[config.mk]
export PLATFORM = asap7
export DESIGN_NAME = nc_encode_dispatch
export DESIGN_NICKNAME = d
export VERILOG_FILES = /design/src/rtl/nc_encode_dispatch.sv
export SDC_FILE = /design/constraint.sdc
export NUM_CORES = 1
export LEC_CHECK = 0
export BUFFER_PORTS_ARGS = -buffer_cell BUFx4_ASAP7_75t_R
export CAP_MARGIN = 40
export CORE_ASPECT_RATIO = 0.5
export CORE_UTILIZATION = 45
export CORNER = TC
export DETAILED_ROUTE_END_ITERATION = 10
export PLACE_DENSITY = 0.75
export SLEW_MARGIN = 0
export SYNTH_ARGS = -nofsm -noshare
export SYNTH_HDL_FRONTEND = slang
export SYNTH_SLANG_ARGS = --single-unit
export TNS_END_PERCENT = 1
[constraint.sdc]
# times in ps, capacitances in fF
create_clock -name clk -period 253 [get_ports clk]
set_input_delay 37.95 -clock clk [delete_from_list [all_inputs] [get_ports clk]]
set_output_delay 37.95 -clock clk [all_outputs]
set_load 0.5 [all_outputs]
[src/rtl/nc_encode_dispatch.sv]
// nc_encode_dispatch: issues one XOR-coded flit (W_data ^ E_data) to the
// direction set chosen by the encoding rules, then pops both head flits.
// Ports: clk/rst (sync, active-high); W_/E_valid, W_/E_data, if_sat and
// Forward_directions from the encoder front end; Out_ready/Out_valid,
// Out_data, Out_coded to routers; W_pop/E_pop to input buffers;
// nc_abort timeout pulse; busy while not IDLE.
// Direction bit order: IP=0, W=1, E=2, S=3, N=4, D=5, U=6.
module nc_encode_dispatch #(
  parameter int DATA_WIDTH = 32,
  parameter int MAX_WAIT   = 15,
  parameter int BACKOFF    = 8
) (
  input  logic                  clk,
  input  logic                  rst,
  input  logic                  W_valid,
  input  logic                  E_valid,
  input  logic [DATA_WIDTH-1:0] W_data,
  input  logic [DATA_WIDTH-1:0] E_data,
  input  logic                  if_sat,
  input  logic [6:0]            Forward_directions,
  input  logic [6:0]            Out_ready,
  output logic [6:0]            Out_valid,
  output logic [DATA_WIDTH-1:0] Out_data,
  output logic                  Out_coded,
  output logic                  W_pop,
  output logic                  E_pop,
  output logic                  nc_abort,
  output logic                  busy
);

  localparam int IDX_IP = 0;
  localparam logic [6:0] IP_BIT = 7'b1 << IDX_IP;

  localparam int WCL = $clog2(MAX_WAIT + 1);
  localparam int WW  = (WCL > 4) ? WCL : 4;
  localparam int BCL = $clog2(BACKOFF + 1);
  localparam int BW  = (BCL > 4) ? BCL : 4;

  typedef enum logic [1:0] {
    IDLE = 2'd0,
    SEND = 2'd1,
    POP  = 2'd2
  } state_t;

  state_t state, state_nx;

  logic [6:0]            mask;
  logic [6:0]            sent;
  logic [WW-1:0]         wait_cnt;
  logic [BW-1:0]         backoff;
  logic [DATA_WIDTH-1:0] data_q;
  logic                  abort_q;

  logic [6:0] dirs_m;
  logic [6:0] hs;
  logic [6:0] sent_nx;
  logic       launch;
  logic       timeout;

  assign dirs_m  = Forward_directions & ~IP_BIT;
  assign launch  = (state == IDLE) & W_valid & E_valid & if_sat
                 & (|dirs_m) & (backoff == '0);
  assign hs      = Out_valid & Out_ready;
  assign sent_nx = sent | hs;
  // A handshake in the timeout cycle takes priority over the abort.
  assign timeout = (state == SEND) && (sent == '0) && (hs == '0)
                 && (wait_cnt == WW'(MAX_WAIT));

  // State register
  always_ff @(posedge clk) begin
    if (rst) state <= IDLE;
    else     state <= state_nx;
  end

  // Next-state logic
  always_comb begin
    state_nx = state;
    unique case (state)
      IDLE: if (launch) state_nx = SEND;
      SEND: begin
        if (sent_nx == mask) state_nx = POP;
        else if (timeout)    state_nx = IDLE;
      end
      POP:     state_nx = IDLE;
      default: state_nx = IDLE;
    endcase
  end

  // Output logic
  always_comb begin
    Out_valid = '0;
    Out_coded = 1'b0;
    W_pop     = 1'b0;
    E_pop     = 1'b0;
    busy      = (state != IDLE);
    unique case (state)
      SEND: begin
        Out_valid = mask & ~sent & ~IP_BIT;
        Out_coded = 1'b1;
      end
      POP: begin
        W_pop = 1'b1;
        E_pop = 1'b1;
      end
      default: ;
    endcase
  end

  assign Out_data = data_q;
  assign nc_abort = abort_q;

  // Datapath: direction mask, sent tracking, wait and backoff counters
  always_ff @(posedge clk) begin
    if (rst) begin
      mask     <= '0;
      sent     <= '0;
      wait_cnt <= '0;
      backoff  <= '0;
      data_q   <= '0;
      abort_q  <= 1'b0;
    end else begin
      abort_q <= timeout;
      unique case (state)
        IDLE: begin
          if (launch) begin
            mask     <= dirs_m;
            data_q   <= W_data ^ E_data;
            sent     <= '0;
            wait_cnt <= '0;
          end else if (backoff != '0) begin
            backoff <= backoff - 1'b1;
          end
        end
        SEND: begin
          sent <= sent_nx;
          if ((sent == '0) && (wait_cnt != '1))
            wait_cnt <= wait_cnt + 1'b1;
          if (timeout)
            backoff <= BW'(BACKOFF);
        end
        default: ;
      endcase
    end
  end

endmodule

==> results of run 1 <==
## path summary, 6_finish.rpt
path	to	slack, ps	depth (start not counted)
max	backoff[3]$_SDFFE_PP0P_	-28	7
min	mask[1]$_SDFFE_PP0P_	12	2
max reg2reg	backoff[3]$_SDFFE_PP0P_	-28	7
min reg2reg	wait_cnt[3]$_SDFFE_PP0P_	73	2
## critical path: cells and delay by family, from the launching register on
family / cells / cell delay, ps
flip-flops: 1 / 62
AO/OA/AOI/OAI: 1 / 37
AND/OR/NAND/NOR: 3 / 119
buffers and inverters: 3 / 52
## registers in the layout, indices dropped and copies added, names as in the netlist
name and count:
Out_data 32, mask 6, sent 6, backoff 4
wait_cnt 4, state 2, nc_abort 1
## layer usage
metal  wire, um  vias to the layer above
M1            -                     1368
M2          326                     1686
M3          460                      230
M4           88                       98
M5           90                        2
M6            0                        0
M7            0                        -
## what timing repair did
action                                  CTS  global route
hold buffers                              1             0
pin swaps                                19             0
endpoints found under the setup margin   46            57
endpoints found under the hold margin     2             0
setup buffers                             2             1
gates resized for setup                  17            10
## cell type report
class	count	area share
clock inverter	2	0.002443
clock buffer	6	0.009773
inverter	55	0.04324
tie	1	0.0007330
timing repair buffer	164	0.2832
multi-input combinational	190	0.3684
tap	48	0.02345
sequential	55	0.2688
## cell families after synthesis
logic type | share of synthesized area
other | 0.001060
and+or+nand+nor | 0.2109
DFF | 0.3886
xor gates and xnor gates | 0.1243
buffers and inverters | 0.09679
AOI/OAI and AO/OA | 0.1784
## where the power goes
part / leakage (uW) / switching (uW) / internal, uW / total, uW
combinational: 0.0530 / 106 / 171 / 277
clock: 0.000819 / 83.0 / 43.4 / 126
sequential: 0.0121 / 18.8 / 308 / 327
## layout by cell type (no fill, tap or decap), drive strengths merged, types with 3 or more instances in the layout
cell,count
OA33,3
AND2,8
OR3,5
OA211,39
AOI22,3
INV,57
NAND2,41
OA21,5
DFFHQN,55
OR4,5
AO21,7
XOR2,32
AND3,20
BUF,170
AND5,5
NOR2,7
## stage by stage
stage                       util  total power [uW]
final                     0.6822             730.4
after global routing      0.6822             750.8
after CTS                 0.6765             726.9
after detailed placement  0.6573             606.4
after global placement    0.6573             599.8
after floorplan                -             496.8
==> results_dict.tcl, run 1 <==
set metrics [dict create \
    die-area_sq_um 136.4 \
    timing.setup.tns_ps -242.5 \
    finalHoldWorstSlack_ps 12.27 \
    clkTransAtPathRegs_ps 33 \
    synth_area_leaders "DFFHQNx1, XOR2x2, OA211x2, NAND2x1, INVx1" \
    m2_usage 0.1713 \
    multi_input_area_sq_um 21.99 \
    max_freq_mhz 3564 \
    max-slew-margin-rel 0.8283 \
    cp_slowest_stage_delay_ps 62 \
    use_m4 0.03360 \
    yosys_warnings 1 \
    vias 3384 \
    start_util 0.4718 \
    critPathKind "register to register" \
    grt_pass1_vias 3478 \
    cts_buffer_depth 2 \
    hold_class "input pin to register" \
    cp-start-kind "register" \
    max_slew.worst_pin.slew_ps 54.96 \
    violations "negative setup slack" \
    drt_iter0_markers 109 \
    avgSynthCellArea_sq_um 0.1294 \
    seq_area_sq_um 16.04 \
    fp.dieH_um 8.772 \
    portBuffers 123 \
    final_area_sq_um 59.68 \
    die_w_um 15.54 \
    hold_start "Forward_directions[1]" \
    drtPass1Iterations 4 \
    cp_cell_sequence "INVx2 > BUFx6f > AND5x1 > OR4x1 > OR5x2 > AO221x1 > INVx2" \
    drv_cap 0 \
    placed_cells 509 \
    place_congestion 0.5406 \
    detail-route-antenna-nets 0 \
    clock-sinks 55 \
    diodes 0 \
    h-tree-depth 2 \
    grt_pass1_wl_um 1552 \
    fin_ws_ps -27.61 \
    fin_skew_ps 4.866 \
    grt_max_degree 45 \
    track_usage 0.08699 \
    area_growth_pct 44.58 \
    drc 0 \
    routed_wl_um 966 \
    finalHoldViolCount 0 \
    cts_buffers 5 \
    core_sq_um 87.48 \
    synth_ff_type "DFFHQNx1" \
    dp_hpwl_um 783.6 \
    rows 24 \
    synthCells 319 \
    yosysTopAreaCell "DFFHQNx1" \
    yosysUniqueCellTypes 29 \
    rr_startpoint "state[0]$_SDFFE_PP0P_" \
    worstSkewPairLatency_ps 61 \
    maxSlewViolCount 0 \
    ctsRootBufferMaster "BUFx4" \
    end_kind "register" \
    synth.most_common_cell "DFFHQNx1" \
    place_ws_ps -27.89 \
    rsz0062_at_grt "yes" \
    synth_nets 402 \
    powerDensity_nw_per_um2 12240 \
    final_layout_size_suffix_gt1_frac 0.5814 \
    grt-busiest-layer "M3" \
    critPathLaunch "state[0]$_SDFFE_PP0P_" \
    grt_overflow 0 \
    vdd_ir_drop_max_mv 3.430 \
    nFillCells 460 \
    status "complete, but fails checks" \
    cp_slowest_cell "DFFHQNx1" \
    ys_seq_area_frac 0.3886 \
    yosys_register_bits 55 \
    async_flop_share 0 \
    dpl-instance-area_sq_um 57.50 \
    cp.required_ps 305 \
    fin_cells 521 \
    finalCritPeriodShare 1.109 \
    grt_use_m3 0.1726 \
    crit_fanout 5 \
    synth_commonest_cells "DFFHQNx1, INVx1, NAND2x1" \
    leakagePower_uw 0.06592 \
    num_io_pins 127 \
    setup_viol 16 \
    crit_top_cell "INVx2" \
    viasPerCell 6.495 \
    critPathArrivalTime_ps 332 \
    cts_tree "done" \
    final.min_clock_period_ps 280.6 \
    syn_area_sq_um 41.28 \
    yosysTopAreaCellShare 0.3886 \
    detail_route.wl_per_cell_um 1.854 \
    layout.nets 555 \
]
Note: power is estimated with default switching activity, not from simulation.
==> inputs of run 2 (changes only) <==
TNS_END_PERCENT = unset   (was 1)
==> run 2 against run 1 <==
Compared with the run above: combinational power up 18%; critical endpoint unchanged; sequential share of layout area down 2.0 points; the flow still finishes with violations (negative setup slack); critical path depth unchanged; wire length up 12%; first-iteration DRC count down 19%; utilization up 5.6 points; clock-buffer cell count up 1; final area up 8.2%; global-route usage up 0.81 points; flip-flop and latch count unchanged; non-clock buffer count up 15.
==> results_dict.tcl, run 2 (same netlist as run 1, synthesis figures left out) <==
set metrics [dict create \
    clock-sinks 55 \
    drt_iter0_markers 88 \
    vdd_ir_drop_max_mv 4.635 \
    finalHoldViolCount 0 \
    hold_start "rst" \
    nFillCells 402 \
    finalCritPeriodShare 1.124 \
    core_sq_um 87.48 \
    final_area_sq_um 64.57 \
    final.min_clock_period_ps 284.4 \
    status "complete, but fails checks" \
    violations "negative setup slack" \
    detail_route.wl_per_cell_um 2.019 \
    portBuffers 123 \
    routed_wl_um 1084 \
    mostFrequentLayoutCells "BUFx4, DFFHQNx1, INVx1" \
    max_slew.worst_pin.slew_ps 56.55 \
    drc 0 \
    num_io_pins 127 \
    max-slew-margin-rel 0.8233 \
    ctsRootBufferMaster "BUFx4" \
    cts_buffer_depth 2 \
    end_kind "register" \
    die-area_sq_um 136.4 \
    finalHoldWorstSlack_ps 13.60 \
    grt_pass1_vias 3603 \
    fin_ws_ps -31.36 \
    rows 24 \
    h-tree-depth 2 \
    leakagePower_uw 0.07631 \
    setup_viol 57 \
    final_layout_size_suffix_gt1_frac 0.6503 \
    worstSkewPairLatency_ps 59 \
    grt_overflow 0 \
    fin_skew_ps 3.415 \
    start_util 0.4718 \
    largest_reg_flops 32 \
    crit_fanout 6 \
    critPathKind "register to register" \
    area_growth_pct 56.45 \
    max_freq_mhz 3517 \
    critPathArrivalTime_ps 333 \
    track_usage 0.09510 \
    rsz0062_at_grt "yes" \
    vias 3583 \
    clkTransAtPathRegs_ps 30 \
    maxSlewViolCount 0 \
    dpl-instance-area_sq_um 57.42 \
    rr_startpoint "state[0]$_SDFFE_PP0P_" \
    hold_class "input pin to register" \
    powerDensity_nw_per_um2 12410 \
    critPathLaunch "state[0]$_SDFFE_PP0P_" \
    cts_buffers 5 \
    cp-start-kind "register" \
    cp.required_ps 301 \
    grt_pass1_wl_um 1666 \
    diodes 0 \
    place_congestion 0.5573 \
    fp.dieH_um 8.772 \
    layout.nets 571 \
    drtPass1Iterations 4 \
    viasPerCell 6.672 \
    detail-route-antenna-nets 0 \
    drv_cap 0 \
    dp_hpwl_um 784.6 \
    place_ws_ps -23.95 \
    cts_tree "done" \
    die_w_um 15.54 \
    mostFrequentLayoutCell "BUFx4" \
    grt_max_degree 24 \
]
==> run 2: changes by cell type in the layout (fill, tap and decap cells not counted), moves of 5 or more <==
cell / before / now
BUFx12f: 1 / 6
NAND2x2: 1 / 29
BUFx6f: 7 / 16
NAND2x1: 40 / 12
==> run 2: path summary, 6_finish.rpt <==
kind	end	slack, ps	depth (start not counted)
worst min register to register	wait_cnt[3]$_SDFFE_PP0P_	74	2
worst max register to register	backoff[3]$_SDFFE_PP0P_	-31	7
worst min-delay path	state[0]$_SDFFE_PP0P_	14	3
worst max-delay path	backoff[3]$_SDFFE_PP0P_	-31	7
==> run 2: repair_timing <==
item / CTS / global route
hold buffers: 1 / 0
resized for setup: 29 / 57
pin swaps: 23 / 38
hold endpoints to repair: 3 / 0
setup buffers: 8 / 6
gates cloned: 5 / 4
setup endpoints to repair: 53 / 61
==> run 2: power by group <==
| part | internal, uW | switching, uW | total, uW | leakage (uW) |
|---|---|---|---|---|
| logic | 201 | 125 | 326 | 0.0630 |
| clock network | 61.5 | 82.3 | 144 | 0.00112 |
| registers | 308 | 23.3 | 331 | 0.0121 |
==> run 2: final cells by class <==
cell class / count / area (sq um) / share of cell area
multi-input cells: 191 / 23.90 / 0.3701
repair buffers: 179 / 19.70 / 0.3050
flip-flops and latches: 55 / 16.04 / 0.2484
inverters: 55 / 2.595 / 0.04019
well taps: 48 / 1.400 / 0.02168
clock buffers: 7 / 0.8311 / 0.01287
clock inverters: 1 / 0.07290 / 0.001129
tie cells: 1 / 0.04374 / 0.0006774
==> run 2: critical path, stage by stage, from the launching register on <==
cell and delay (ps):
DFFHQNx1 65, INVx3 19, BUFx6f 23, AND5x2 26, OR4x1 37, OR5x2 55
AO221x1 37, INVx2 8
==> run 2: routing by layer <==
layer  GRT usage  vias up  wire length, um
M1             -     1401                -
M2        0.1815     1803              357
M3        0.1968      278              529
M4       0.03705       99              110
M5       0.04817        2               87
M6             0        0                0
M7             0        -                0
==> run 2: stage by stage <==
| stage | cells | utilization | setup TNS [ps] | power [uW] |
|---|---|---|---|---|
| after floorplan | 319 | - | -30.35 | 500.2 |
| after global placement | 508 | 0.6563 | -772.3 | 600.0 |
| after detailed placement | 508 | 0.6563 | -809.8 | 606.4 |
| after CTS | 530 | 0.6980 | -243.9 | 763.2 |
| after global routing | 537 | 0.7382 | -1049 | 821.1 |
| final | 537 | 0.7382 | -721.6 | 801.1 |
